File: src/rtl/myy_op_sched.sv
// Round-robin scheduler sharing one Booth-multiplier control unit among R requesters.
// Each operation: grant, pulse sno, wait for sko (or watchdog timeout), pulse done to the winner.
module myy_op_sched #(
  parameter int R   = 4,
  parameter int TMO = 32,
  parameter int SW  = 2
) (
  input  logic          clk,
  input  logic          set_n,
  input  logic [R-1:0]  req,
  output logic [R-1:0]  gnt,
  output logic [SW-1:0] sel,
  output logic          sno,
  input  logic          sko,
  output logic [R-1:0]  done,
  output logic          busy,
  output logic          tmo_err,
  input  logic          err_clr
);

  localparam int CW = $clog2(TMO + 1);

  localparam logic [1:0] S_IDLE  = 2'd0;
  localparam logic [1:0] S_START = 2'd1;
  localparam logic [1:0] S_WAIT  = 2'd2;
  localparam logic [1:0] S_DONE  = 2'd3;

  logic [1:0]    state;
  logic [SW-1:0] ptr;
  logic [CW-1:0] cnt;
  logic [SW-1:0] win;
  logic          found;
  logic [SW-1:0] ptr_nxt;

  // Scan ptr, ptr+1, ..., wrapping; first set bit wins.
  always_comb begin
    win   = '0;
    found = 1'b0;
    for (int i = 0; i < R; i++) begin
      if (!found && req[(int'(ptr) + i) % R]) begin
        found = 1'b1;
        win   = SW'((int'(ptr) + i) % R);
      end
    end
  end

  assign ptr_nxt = (sel == SW'(R - 1)) ? '0 : sel + 1'b1;

  always_ff @(posedge clk or negedge set_n) begin
    if (!set_n) begin
      state   <= S_IDLE;
      ptr     <= '0;
      cnt     <= '0;
      sel     <= '0;
      gnt     <= '0;
      tmo_err <= 1'b0;
    end else begin
      if (err_clr) tmo_err <= 1'b0;
      case (state)
        S_IDLE: if (|req) begin
          sel   <= win;
          gnt   <= {{(R-1){1'b0}}, 1'b1} << win;
          state <= S_START;
        end
        S_START: begin
          cnt   <= '0;
          state <= S_WAIT;
        end
        S_WAIT: begin
          // Saturating count; sko beats timeout, timeout set beats err_clr.
          if (cnt != CW'(TMO)) cnt <= cnt + 1'b1;
          if (sko) state <= S_DONE;
          else if (cnt == CW'(TMO - 1)) begin
            tmo_err <= 1'b1;
            state   <= S_DONE;
          end
        end
        default: begin
          gnt   <= '0;
          ptr   <= ptr_nxt;
          state <= S_IDLE;
        end
      endcase
    end
  end

  assign sno  = (state == S_START);
  assign busy = (state != S_IDLE);

  for (genvar i = 0; i < R; i++) begin : g_done
    assign done[i] = (state == S_DONE) && (sel == SW'(i));
  end

endmodule

File: config.mk
export PLATFORM = ihp-sg13g2
export DESIGN_NAME = myy_op_sched
export DESIGN_NICKNAME = d
export VERILOG_FILES = /design/src/rtl/myy_op_sched.sv
export SDC_FILE = /design/constraint.sdc
export NUM_CORES = 1
export LEC_CHECK = 0
export BUFFER_PORTS_ARGS = -buffer_cell sg13g2_buf_4
export CAP_MARGIN = 10
export CORE_AREA = 25 25 88 91
export CTS_BUF_LIST = sg13g2_buf_8
export DETAILED_ROUTE_END_ITERATION = 8
export DIE_AREA = 0 0 113 116
export PLACE_DENSITY_LB_ADDON = 0.08
export SLEW_MARGIN = 25
export SYNTH_ARGS = -nofsm -noshare
export SYNTH_HDL_FRONTEND = slang
export SYNTH_SLANG_ARGS = --single-unit
File: constraint.sdc
create_clock -name clk -period 0.8 [get_ports clk]
set_input_delay 0.12 -clock clk [delete_from_list [all_inputs] [get_ports clk]]
set_output_delay 0.12 -clock clk [all_outputs]
set_load 0.02 [all_outputs]
==> impl_summary.txt, run 1 <==
----------------------------------------------------
[Status]
  Run status ... finished with violations
  Failing checks ... negative setup slack

[Logic synthesis]
  Predominant post-synthesis flop cell ... sg13g2_dfrbpq_1
  Syn avg cell area ... approximately 14 sq um
  Flop and latch count out of synthesis ... 17
  Netlist area before placement ... 0.00179 sq mm
  Number of warnings printed during yosys synthesis ... 1
  Sequential area share after synthesis ... 46.6%
  Area leader, netlist ... sg13g2_dfrbpq_1
  Post-synth top area share ... 46.6%
  Commonest cells in the netlist ... 17 x sg13g2_dfrbpq_1, 17 x sg13g2_nand2_1, 16 x sg13g2_o21ai_1
  Number of cells produced by synthesis ... 124
  Top area cells in the synthesized netlist ... sg13g2_dfrbpq_1 47%, sg13g2_o21ai_1 8.1%, sg13g2_nand2_1 6.9%, sg13g2_nand2b_1 5.6%, sg13g2_a21oi_1 5.1%
  Number of distinct library cells after synthesis ... 26
  Synthesized netlist net count ... 132

[Critical path]
  Reg-to-reg critical path startpoint ... cnt[3]
  Worst EP arrival ... 740 ps
  RR Endpoint ... cnt[5]
  Launching element type of the critical path ... flop
  Crit path max fanout ... 5
  Register-to-register setup slack ... -30 ps
  Required time at the endpoint of the critical path ... 680 ps
  Worst setup EP type ... primary output
  Depth of the worst register-to-register path ... 4
  Start-to-end type of the worst setup path ... flop to primary output

[Floorplanning]
  Effective utilization at floorplan ... 44.5%
  Site Rows ... 17
  Overall die area ... 0.0131 sq mm
  Horizontal extent of the die ... 113 um
  Boundary Pins ... 21
  Core ar. ... about 0.004 sq mm
  Chip Height ... 116 um
  Tap cells ... 0

[Cells and area]
  Final cell count without fillers ... 182
  Area overhead of the layout relative to synthesis ... 53.0%
  Final-layout fill cell count ... 204
  Number of diodes ... 0
  Fraction of final layout cells with drive strength greater than 1 ... between 40% and 50%
  Multi-input gate area in the final layout ... 983 sq um
  Footprint of the flip-flops and latches ... 849 sq um
  Final #Nets ... 189

[STA]
  F_max ... 1160 MHz
  Unrepaired setup endpoints after global routing ... yes
  Skew final ... 1.96 ps
  Max Transition Viols Final ... 0
  Final-report setup violation count ... 13
  Tmin final ... 862 ps
  Final cycle utilization of the critical path ... 108%
  Slew of the pin with the lowest slew margin ... 158 ps
  Final Hold Violating Endpoints ... 0
  Worst relative slew slack ... 93.7%
  Final critical-path setup slack ... -61.9 ps
  Number of max-fanout violations in the final report ... 0

[Routing]
  Total Metal3 wirelength after detailed routing ... 1.47 mm
  Detail-routed net length per standard cell ... 22.1 um
  Post-Route WL ... 4.02 mm
  Routed wl Metal4 ... 129 um
  Sum of routed wire segments on Metal2 ... 2.42 mm
  Vias after detailed routing ... about 1,000
  Number of detailed-routing iterations run before antenna repair ... 4
  Average vias per placed instance ... 5.60
  DR DRC count ... 0
  Antenna Violating Nets Remaining ... 0
  Initial detailed-routing violation count ... 96

[Power and ir drop]
  Final total power ... 4600 uW
  Fraction of power spent switching nets ... 29.7%
  IR Drop Worst-Case VDD ... about 12 mV
  Power share of the sequential group ... 38.6%
  Power density relative to cell area ... between 1500 and 2000 mW/mm^2
  Clock power share ... 15.5%
  Combinational group share of total power ... 45.8%
  Leakage component of the power ... 0.102 uW
  Total net switching power ... ~1400 uW
  Internal power contribution ... about 3200 uW

[CTS]
  CTS HTree Levels ... 2
  Worst-path clk slew ... about 30 ps
  CTS tree ... built
  Sinks on the clock net ... 17
  Cell at the root of the clock tree ... sg13g2_buf_8
  Cts bufs inserted ... 5
  Hold-fix buffers at CTS ... 0
  Source-to-sink clock delay at the later pin of the worst-skew pair ... 140 ps
  CTS max path bufs ... 2

[GRT]
  Global routing's busiest layer ... Metal2
  Metal2 track utilization from global routing ... 12.2%
  Grt Metal4 use ... 0.0352%
  Metal3 Usage GRT ... 5.71%
  Antenna violations before repair ... 0
  Via count of the first global-routing pass ... 986
  Largest net degree at the start of global routing ... 9
  Total routing usage reported by global routing ... about 4.3%
  Global-route wire length before repair ... 6.20 mm
  GR Overflow Total ... 0

[Place]
  Half-perimeter wire length after placement ... 2.91 mm
  Placed cells ... between 150 and 200
  Final weighted congestion in routability-driven placement ... between 0.5 and 0.6
  Placement Setup Slack ... -46.1 ps
  # port buffers ... 20

[Worst hold path]
  Type of the most critical hold path ... primary input to async pin

[Flow run]
  # Max-Cap Violations ... 0

----------------------------------------------------
## layout by cell type (no fill, tap or decap), types with 2 or more instances in the layout
cell type / count
sg13g2_buf_2: 12
sg13g2_nand2b_1: 10
sg13g2_inv_2: 2
sg13g2_xor2_1: 2
sg13g2_nor2_1: 4
sg13g2_nor2b_1: 5
sg13g2_buf_4: 18
sg13g2_inv_1: 8
sg13g2_a21oi_1: 7
sg13g2_or3_1: 2
sg13g2_buf_8: 16
sg13g2_nor3_1: 3
sg13g2_or2_1: 2
sg13g2_nand2_2: 4
sg13g2_o21ai_1: 16
sg13g2_nor2_2: 4
sg13g2_nor3_2: 5
sg13g2_and2_1: 2
sg13g2_dfrbpq_1: 8
sg13g2_nand2_1: 13
sg13g2_a21oi_2: 4
sg13g2_buf_1: 13
sg13g2_nor2b_2: 3
sg13g2_dfrbpq_2: 9
## power groups by stage
stage | registers, uW | clock network, uW | logic, uW
2_1_floorplan | 1780 | 0 | 782
3_3_place_gp | 1750 | 0 | 1400
3_5_place_dp | 1770 | 0 | 1440
4_1_cts | 1780 | 727 | 1640
5_1_grt | 1820 | 774 | 2290
6_report | 1780 | 715 | 2110
## per-layer routing
layer / share of wire, % / vias to the layer above
Metal5: 0 / -
Metal4: 3.2 / 0
Metal3: 37 / 30
Metal2: 60 / 439
Metal1: - / 550
## worst max path at each step
stage,startpoint,end,cells after the start
after floorplan,state[1],done[0],3
after global placement,ptr[1],gnt[3],4
after detailed placement,cnt[3],cnt[5],5
after CTS,cnt[1],cnt[5],4
after global routing,state[1],done[1],4
final,state[0],busy,5
## stage by stage
stage / util [%] / hold WS, ps / cell area, sq um / setup TNS, ps
2_1_floorplan: - / 217 / 1790 / -137
6_report: 68.1 / 160 / 2730 / -296
4_1_cts: 62.0 / 159 / 2490 / -213
3_5_place_dp: 56.0 / 280 / 2250 / -165
3_3_place_gp: 56.0 / 278 / 2250 / -69.9
5_1_grt: 68.1 / 154 / 2730 / -1250
## timing repair
action	CTS	global route
gates resized for setup	16	40
setup endpoints to repair	16	20
setup buffers	3	8
endpoints found under the hold margin	0	0
pin swaps	7	14
## critical path, cell delays in order, from the launching register on
cell	delay [ps]
sg13g2_dfrbpq_2	200
sg13g2_buf_2	90
sg13g2_nor2_2	100
sg13g2_buf_2	110
sg13g2_inv_2	30
sg13g2_buf_8	70
## kinds of logic (layout without fill, tap and decap cells)
family / count (synthesis) / after routing / synth area share [%]
AOI/OAI and AO/OA: 30 / 30 / 16.2
DFF: 17 / 17 / 46.6
and+or+nand+nor: 64 / 64 / 31.3
xor gates and xnor gates: 2 / 2 / 1.63
buffers and inverters: 11 / 69 / 4.27
## area by class of cell
| cell class | count | share of cell area [%] |
|---|---|---|
| clock buffers | 5 | 4.32 |
| repair buffers | 54 | 26.5 |
| clock inverters | 3 | 0.598 |
| multi-input cells | 96 | 36.0 |
| inverters | 7 | 1.53 |
| flip-flops and latches | 17 | 31.1 |
## registers in the layout, indices dropped and copies added (netlist names)
name     count
cnt          6
gnt          4
ptr          2
sel          2
state        2
tmo_err      1
(Power assumes the default switching activity.)
==> run 2, diff against run 1 <==
--- a/config.mk
+++ b/config.mk
@@ -5,6 +5,7 @@
 export SDC_FILE = /design/constraint.sdc
 export NUM_CORES = 1
 export LEC_CHECK = 0
+export ABC_AREA = 1
 export BUFFER_PORTS_ARGS = -buffer_cell sg13g2_buf_4
 export CAP_MARGIN = 10
 export CORE_AREA = 25 25 88 91
@@ -12,6 +13,7 @@
 export DETAILED_ROUTE_END_ITERATION = 8
 export DIE_AREA = 0 0 113 116
 export PLACE_DENSITY_LB_ADDON = 0.08
+export SETUP_SLACK_MARGIN = 0.15
 export SLEW_MARGIN = 25
 export SYNTH_ARGS = -nofsm -noshare
 export SYNTH_HDL_FRONTEND = slang
==> run 2 against run 1 <==
The run still ends with negative setup slack unresolved. Combinational power up 30%. Critical path depth up 6. Critical path type is now flop to flop. Clock-buffer cell count unchanged. Critical endpoint is now gnt[0]. Sequential share of layout area is 3.4 points lower. Core utilization increased by 7.9 points. Flip-flop and latch count unchanged.
==> impl_summary.txt, run 2 <==
----------------------------------------------------
[Status]
  Run status ... finished with violations
  Failing checks ... negative setup slack

[STA]
  Skew final ... 1.48 ps (-0.478 ps)
  Max Transition Viols Final ... 0 (unchanged)
  Final cycle utilization of the critical path ... 133% (+25 points)
  Final critical-path setup slack ... -263 ps (-201 ps)
  Worst relative slew slack ... 94.3% (+0.59 points)
  Slew of the pin with the lowest slew margin ... 143 ps (-14.7 ps)
  Tmin final ... 1060 ps (+201 ps)
  Fin Hold WS ... 135 ps (-25.3 ps)
  Number of max-fanout violations in the final report ... 0 (unchanged)
  Final-report setup violation count ... 20 (+7)
  F_max ... 941 MHz (-19%)
  Unrepaired setup endpoints after global routing ... yes
  Final Hold Violating Endpoints ... 0 (unchanged)

[GRT]
  Largest net degree at the start of global routing ... 9 (unchanged)
  Via count of the first global-routing pass ... 1,162 (+18%)
  Antenna violations before repair ... 0 (unchanged)
  GR Overflow Total ... 0 (unchanged)
  Total routing usage reported by global routing ... 4.71% (+0.39 points)
  Global-route wire length before repair ... 6.83 mm (+10%)

[Logic synthesis]
  Commonest cells in the netlist ... 34 x sg13g2_nand2_1, 22 x sg13g2_inv_1, 18 x sg13g2_nand2_2
  Flop and latch count out of synthesis ... 17 (unchanged)
  Multiplexer share of the synthesized area ... 0% (unchanged)
  Number of warnings printed during yosys synthesis ... 1 (unchanged)
  Number of distinct library cells after synthesis ... 21 (-19%)
  Dominant cell by count in the synthesized netlist ... sg13g2_nand2_1
  Post-synth top area share ... 41.8% (-4.9 points)
  Area leader, netlist ... sg13g2_dfrbpq_1
  Sequential area share after synthesis ... 41.8% (-4.9 points)
  Complex-gate fraction of the synthesized area ... 8.01% (-8.1 points)
  Main combinational cell family by area after synthesis ... simple AND/OR/NAND/NOR gates
  Simple-gate share of the synthesized area ... 38.9% (+7.6 points)
  Number of cells produced by synthesis ... 150 (+21%)
  Synthesized netlist net count ... 158 (+20%)
  Netlist area before placement ... 0.00199 sq mm (+12%)
  Predominant post-synthesis flop cell ... sg13g2_dfrbpq_1
  Area share of xor/xnor cells in the synthesized design ... 1.46% (-0.17 points)
  Top area cells in the synthesized netlist ... sg13g2_dfrbpq_1 42%, sg13g2_nand2_1 12%, sg13g2_nand2_2 9.8%, sg13g2_inv_1 6.0%, sg13g2_nor2_1 5.5%
  Syn avg cell area ... 13.3 sq um (-7.7%)

[CTS]
  Cts bufs inserted ... 5 (unchanged)
  CTS max path bufs ... 2 (unchanged)
  Source-to-sink clock delay at the later pin of the worst-skew pair ... 140 ps (about the same)
  Worst-path clk slew ... 20 ps (about the same)
  CTS HTree Levels ... 2 (unchanged)
  CTS tree ... built
  Sinks on the clock net ... 17 (unchanged)
  Hold-fix buffers at CTS ... 0 (unchanged)
  Cell at the root of the clock tree ... sg13g2_buf_8

[Power and ir drop]
  Power share of the sequential group ... 33.8% (-4.8 points)
  Leakage component of the power ... 0.0872 uW (-15%)
  Total net switching power ... 1830 uW (+34%)
  Power density relative to cell area ... 1710 mW/mm^2 (+1.5%)
  Internal power contribution ... 3390 uW (+4.7%)
  Fraction of power spent switching nets ... 35.1% (+5.3 points)
  Combinational group share of total power ... 52.5% (+6.7 points)
  Final total power ... 5210 uW (+13%)
  IR Drop Worst-Case VDD ... 30.8 mV (+150%)
  Clock power share ... 13.7% (-1.8 points)

[Cells and area]
  Final #Nets ... 244 (+29%)
  Multi-input gate area in the final layout ... 0.00105 sq mm (+6.3%)
  Fraction of final layout cells with drive strength greater than 1 ... 43.9% (-0.074 points)
  Most frequent standard cell in the layout excluding fill and tap cells ... sg13g2_buf_1
  Leading cell types in the layout, fill and taps excluded ... 47 x sg13g2_buf_1, 29 x sg13g2_nand2_1, 23 x sg13g2_nand2_2
  Area overhead of the layout relative to synthesis ... 53.0% (about the same)
  Register ranked first by flip-flop count ... cnt
  Number of diodes ... 0 (unchanged)
  Largest registers ranked by flip-flop count ... cnt: 6 flops, gnt: 4 flops
  Number of flip-flops under the largest register name ... 6 (unchanged)
  Footprint of the flip-flops and latches ... 846 sq um (-0.43%)
  Final-layout fill cell count ... 183 (-10%)

[Critical path]
  Worst EP arrival ... 1090 ps (+350 ps)
  Critical path destination ... gnt[0]
  Crit path max fanout ... 6 (+1)
  Worst setup EP type ... flop
  Start point of the critical path ... ptr[0]
  Launching element type of the critical path ... flop
  Depth of the worst register-to-register path ... 11 (+7)
  Reg-to-reg critical path startpoint ... ptr[0]
  RR Endpoint ... gnt[0]
  Start-to-end type of the worst setup path ... flop to flop
  Required time at the endpoint of the critical path ... 820 ps (+140 ps)
  Register-to-register setup slack ... -260 ps (-230 ps)

[Routing]
  Number of detailed-routing iterations run before antenna repair ... 4 (unchanged)
  Average vias per placed instance ... 5.07 (-9.5%)
  Post-Route WL ... 4.35 mm (+8.4%)
  Vias after detailed routing ... 1,201 (+18%)
  DR DRC count ... 0 (unchanged)
  Uppermost layer routed ... Metal4
  Detail-routed net length per standard cell ... 18.4 um (-17%)
  Antenna Violating Nets Remaining ... 0 (unchanged)
  Initial detailed-routing violation count ... 51 (-47%)
  Total Metal3 wirelength after detailed routing ... 1.53 mm (+4.4%)
  Sum of routed wire segments on Metal2 ... 2.70 mm (+12%)
  Routed wl Metal4 ... 126 um (-2.3%)

[Worst hold path]
  Worst hold stages ... 2
  Type of the most critical hold path ... primary input to flop

[Place]
  Half-perimeter wire length after placement ... 3.29 mm (+13%)
  Final weighted congestion in routability-driven placement ... 0.494 (-2.6%)
  # port buffers ... 20 (unchanged)

[Floorplanning]
  Effective utilization at floorplan ... 49.7% (+5.2 points)
  Chip Height ... 116 um (unchanged)
  Tap cells ... 0 (unchanged)
  Core ar. ... 0.00401 sq mm (unchanged)
  Boundary Pins ... 21 (unchanged)
  Overall die area ... 0.0131 sq mm (unchanged)
  Site Rows ... 17 (unchanged)
  Horizontal extent of the die ... 113 um (unchanged)

[Flow run]
  # Max-Cap Violations ... 0 (unchanged)

----------------------------------------------------
[run 2: cell count changes after synthesis, sizes merged, moves of 6 or more]
cell / delta
nor3: -6
inv: +18
nand2: +35
o21ai: -8
nand2b: -9
nor2: +13
[run 2: worst min-delay path by stage]
| stage | slack (ps) | end | from |
|---|---|---|---|
| floorplan | 200 | tmo_err | err_clr |
| global placement | 270 | tmo_err | err_clr |
| detailed placement | 280 | tmo_err | err_clr |
| CTS | 130 | tmo_err | err_clr |
| global route | 140 | tmo_err | err_clr |
| finish | 130 | tmo_err | err_clr |
[run 2: per-stage QoR]
stage / cells / utilization (%) / setup TNS, ps / setup slack [ps] / area [sq um]
global route: 237 / 76.1 / -4150 / -325 / 3050
finish: 237 / 76.1 / -2820 / -263 / 3050
floorplan: 150 / - / -698 / -131 / 2060
CTS: 231 / 74.2 / -2290 / -251 / 2970
global placement: 211 / 65.6 / -1350 / -200 / 2630
detailed placement: 211 / 65.6 / -1830 / -248 / 2630
[run 2: power groups by stage]
stage,Sequential (uW),Clock (uW),Combinational (uW)
floorplan,1800,0,1380
global placement,1750,0,2170
detailed placement,1770,0,2230
CTS,1750,721,2620
global route,1780,764,2980
finish,1760,715,2740
[run 2: layout make-up]
| class | instances | share of cell area, % |
|---|---|---|
| Clock buffer | 5 | 3.87 |
| Clock inverter | 3 | 0.535 |
| Inverter | 25 | 5.71 |
| Multi-Input combinational cell | 107 | 34.3 |
| Sequential cell | 17 | 27.7 |
| Timing Repair Buffer | 80 | 27.9 |
[run 2: cell families (layout without fill, tap and decap cells)]
family                 Yosys count  in the layout
AO/OA/AOI/OAI                   17             17
XOR/XNOR                         2              2
buffers and inverters           26            113
flip-flops                      17             17
AND/OR/NAND/NOR                 88             88
[run 2: layer usage]
layer	GRT usage, %	vias up
Metal1	-	651
Metal2	13.5	527
Metal3	6.13	23
Metal4	0	0
Metal5	0	-
[run 2: critical path: stages (launching register included)]
cell	delay [ps]
sg13g2_dfrbpq_2	190
sg13g2_buf_8	80
sg13g2_inv_8	30
sg13g2_nand2_2	30
sg13g2_nand2_2	70
sg13g2_nand2_2	60
sg13g2_nand2_2	50
sg13g2_o21ai_1	150
sg13g2_nand2_2	110
sg13g2_nor2b_2	80
sg13g2_nand2_2	60
sg13g2_nand2_2	30
[run 2: what timing repair did]
| item | in CTS | in global routing |
|---|---|---|
| endpoints found under the setup margin | 22 | 24 |
| gates resized for setup | 22 | 11 |
| setup buffers | 12 | 6 |
| pin swaps | 11 | 12 |
| endpoints found under the hold margin | 0 | 0 |
==> run 3, diff against run 2 <==
--- a/config.mk
+++ b/config.mk
@@ -8,13 +8,15 @@
 export ABC_AREA = 1
 export BUFFER_PORTS_ARGS = -buffer_cell sg13g2_buf_4
 export CAP_MARGIN = 10
-export CORE_AREA = 25 25 88 91
+export CORE_MARGIN = 25
+export CORE_UTILIZATION = 40
 export CTS_BUF_LIST = sg13g2_buf_8
 export DETAILED_ROUTE_END_ITERATION = 8
-export DIE_AREA = 0 0 113 116
+export GPL_TIMING_DRIVEN = 0
 export PLACE_DENSITY_LB_ADDON = 0.08
 export SETUP_SLACK_MARGIN = 0.15
 export SLEW_MARGIN = 25
 export SYNTH_ARGS = -nofsm -noshare
 export SYNTH_HDL_FRONTEND = slang
 export SYNTH_SLANG_ARGS = --single-unit
+export TNS_END_PERCENT = 10
==> run 3 against run 2 <==
The run still ends with negative setup slack unresolved. Clock-buffer cell count unchanged. Hold slack about the same. Largest cell class unchanged. Maximum frequency down 6.6%. Clock skew about the same. First-iteration DRC count up 53%. Cell count down 21%. Power down 10%. Clock power about the same. Core utilization down 21 points.
==> impl_summary.txt, run 3 (synthesis results as in run 2) <==
----------------------------------------------------
[Routing]
  Antenna Violating Nets Remaining ... 0 (unchanged)
  Number of detailed-routing iterations run before antenna repair ... 4 (unchanged)
  Post-Route WL ... 3.80 mm (-13%)
  Average vias per placed instance ... 5.24 (+3.3%)
  Vias after detailed routing ... 979 (-18%)
  Routed wl Metal4 ... 29 um (-77%)
  Uppermost layer routed ... Metal4
  Detail-routed net length per standard cell ... 20.3 um (+11%)
  DR DRC count ... 0 (unchanged)
  Total Metal3 wirelength after detailed routing ... 1.51 mm (-1.4%)
  Initial detailed-routing violation count ... 78 (+53%)
  Sum of routed wire segments on Metal2 ... 2.26 mm (-16%)

[GRT]
  Global-route wire length before repair ... 6.06 mm (-11%)
  Total routing usage reported by global routing ... 3.84% (-0.87 points)
  Antenna violations before repair ... 0 (unchanged)
  Largest net degree at the start of global routing ... 9 (unchanged)
  GR Overflow Total ... 0 (unchanged)
  Via count of the first global-routing pass ... 1,018 (-12%)

[Place]
  Half-perimeter wire length after placement ... 2.96 mm (-10%)
  Placement Setup Slack ... -514 ps (-265 ps)
  Final weighted congestion in routability-driven placement ... 0.507 (+2.7%)
  Placed cells ... 173 (-18%)
  # port buffers ... 20 (unchanged)

[Cells and area]
  Final-layout fill cell count ... 269 (+47%)
  Footprint of the flip-flops and latches ... 842 sq um (-0.43%)
  Number of flip-flops under the largest register name ... 6 (unchanged)
  Register ranked first by flip-flop count ... cnt
  Final cell count without fillers ... 187 (-21%)
  Fraction of final layout cells with drive strength greater than 1 ... 47.1% (+3.2 points)
  Number of diodes ... 0 (unchanged)
  Most frequent standard cell in the layout excluding fill and tap cells ... sg13g2_nand2_1
  Area overhead of the layout relative to synthesis ... 31.8%
  Largest registers ranked by flip-flop count ... cnt: 6 flops, gnt: 4 flops
  Final core utilization ... 55.1% (-21 points)
  Multi-input gate area in the final layout ... 0.00103 sq mm (-1.6%)
  Leading cell types in the layout, fill and taps excluded ... 28 x sg13g2_nand2_1, 24 x sg13g2_nand2_2, 19 x sg13g2_buf_4
  Final #Nets ... 194 (-20%)

[Worst hold path]
  Type of the most critical hold path ... primary input to flop
  Worst hold stages ... 2 (unchanged)

[Critical path]
  Cell with the largest stage delay on the worst path ... sg13g2_dfrbpq_2
  Start-to-end type of the worst setup path ... flop to flop
  Launching element type of the critical path ... flop
  Worst EP arrival ... 1160 ps (+70 ps)
  Crit path max fanout ... 8 (+2)
  Most used cell along the critical path ... sg13g2_nand2_2
  Required time at the endpoint of the critical path ... 820 ps (about the same)
  Depth of the worst register-to-register path ... 11 (unchanged)
  Worst-path cell chain ... buf_16 -> buf_16 -> inv_8 -> nand2_2 -> nand2_2 -> nand2_2 -> nand2_2 -> o21ai_1 -> nor2b_2 -> nand3_1 -> nand2_1
  Stage delay of the slowest cell on the critical path ... 200 ps (about the same)
  Worst setup EP type ... flop

[Power and ir drop]
  Final total power ... 4690 uW (-10%)
  Power density relative to cell area ... 1780 mW/mm^2 (+4.3%)
  IR Drop Worst-Case VDD ... 11.7 mV (-62%)
  Leakage component of the power ... 0.154 uW (+77%)

[CTS]
  Worst-path clk slew ... 30 ps (about the same)
  Sinks on the clock net ... 17 (unchanged)
  CTS HTree Levels ... 2 (unchanged)
  Cts bufs inserted ... 5 (unchanged)
  CTS max path bufs ... 2 (unchanged)
  Source-to-sink clock delay at the later pin of the worst-skew pair ... 140 ps (about the same)
  Cell at the root of the clock tree ... sg13g2_buf_8
  CTS tree ... built

[Floorplanning]
  Chip Height ... 121 um (+4.0%)
  Core ar. ... 0.00477 sq mm (+19%)
  Overall die area ... 0.0145 sq mm (+11%)
  Horizontal extent of the die ... 121 um (+6.7%)
  Effective utilization at floorplan ... 41.8% (-7.9 points)
  Boundary Pins ... 21 (unchanged)
  Site Rows ... 18 (+1)
  Tap cells ... 0 (unchanged)

[Status]
  Failing checks ... negative setup slack
  Run status ... finished with violations

[STA]
  Final-report setup violation count ... 18 (-10%)
  Max Transition Viols Final ... 0 (unchanged)
  Setup tns final ... -2780 ps (+42.4 ps)
  F_max ... 878 MHz (-6.6%)
  Slew of the pin with the lowest slew margin ... 350 ps (+207 ps)
  Worst relative slew slack ... 86.0% (-8.2 points)
  Tmin final ... 1140 ps (+75.5 ps)
  Unrepaired setup endpoints after global routing ... yes
  Skew final ... 1.36 ps (-0.123 ps)
  Final critical-path setup slack ... -339 ps (-75.5 ps)
  Final cycle utilization of the critical path ... 142% (+9.4 points)
  Number of max-fanout violations in the final report ... 0 (unchanged)
  Final Hold Violating Endpoints ... 0 (unchanged)

[Flow run]
  # Max-Cap Violations ... 0 (unchanged)

----------------------------------------------------
run 3: changes by cell type in the layout (fill, tap and decap cells not counted), moves of 2 or more:
cell / delta
sg13g2_buf_4: +3
sg13g2_buf_2: -8
sg13g2_a21oi_1: +2
sg13g2_a21oi_2: -2
sg13g2_dfrbpq_1: +2
sg13g2_buf_1: -41
sg13g2_dfrbpq_2: -2
sg13g2_inv_1: +2
sg13g2_inv_2: -2
sg13g2_buf_8: -5
run 3: area by class of cell:
type | instances | share of cell area, %
multi-input cells | 107 | 39.2
repair buffers | 29 | 15.5
inverters | 25 | 6.49
clock inverters | 3 | 0.622
plain buffers | 1 | 1.73
flip-flops and latches | 17 | 32.0
clock buffers | 5 | 4.49
run 3: path summary, 6_finish.rpt:
kind	from	end	slack [ps]
max	ptr[0]	gnt[2]	-340
min	err_clr	tmo_err	130
max reg2reg	ptr[0]	gnt[2]	-340
min reg2reg	cnt[4]	cnt[4]	280
max in group asynchronous	set_n	ptr[1]	260
min in group asynchronous	set_n	state[0]	160
run 3: power by group:
| part | switching, uW | internal [uW] |
|---|---|---|
| combinational | 1240 | 965 |
| sequential | 181 | 1590 |
| clock | 245 | 471 |
| total | 1660 | 3020 |
run 3: routing by layer:
layer	up-vias	track usage (%)
Metal1	553	-
Metal2	417	10.1
Metal3	9	5.81
Metal4	0	0
Metal5	-	0
run 3: timing repair:
item / CTS / global route
setup buffers: 4 / 2
pin swaps: 5 / 7
hold buffers: 0 / 0
endpoints found under the setup margin: 31 / 23
gates resized for setup: 29 / 5
cloned: 0 / 0
run 3: worst max-delay path: cells and delay by family, from the launching register on:
kind	cells	cell delay, ps
buffers and inverters	3	180
and+or+nand+nor	7	490
DFF	1	200
AOI/OAI and AO/OA	1	160
run 3: metrics by stage:
step                hold WS [ps]  area [sq um]
floorplan                    201          2000
global placement             271          2290
detailed placement           276          2320
CTS                          128          2600
global route                 136          2630
finish                       135          2630
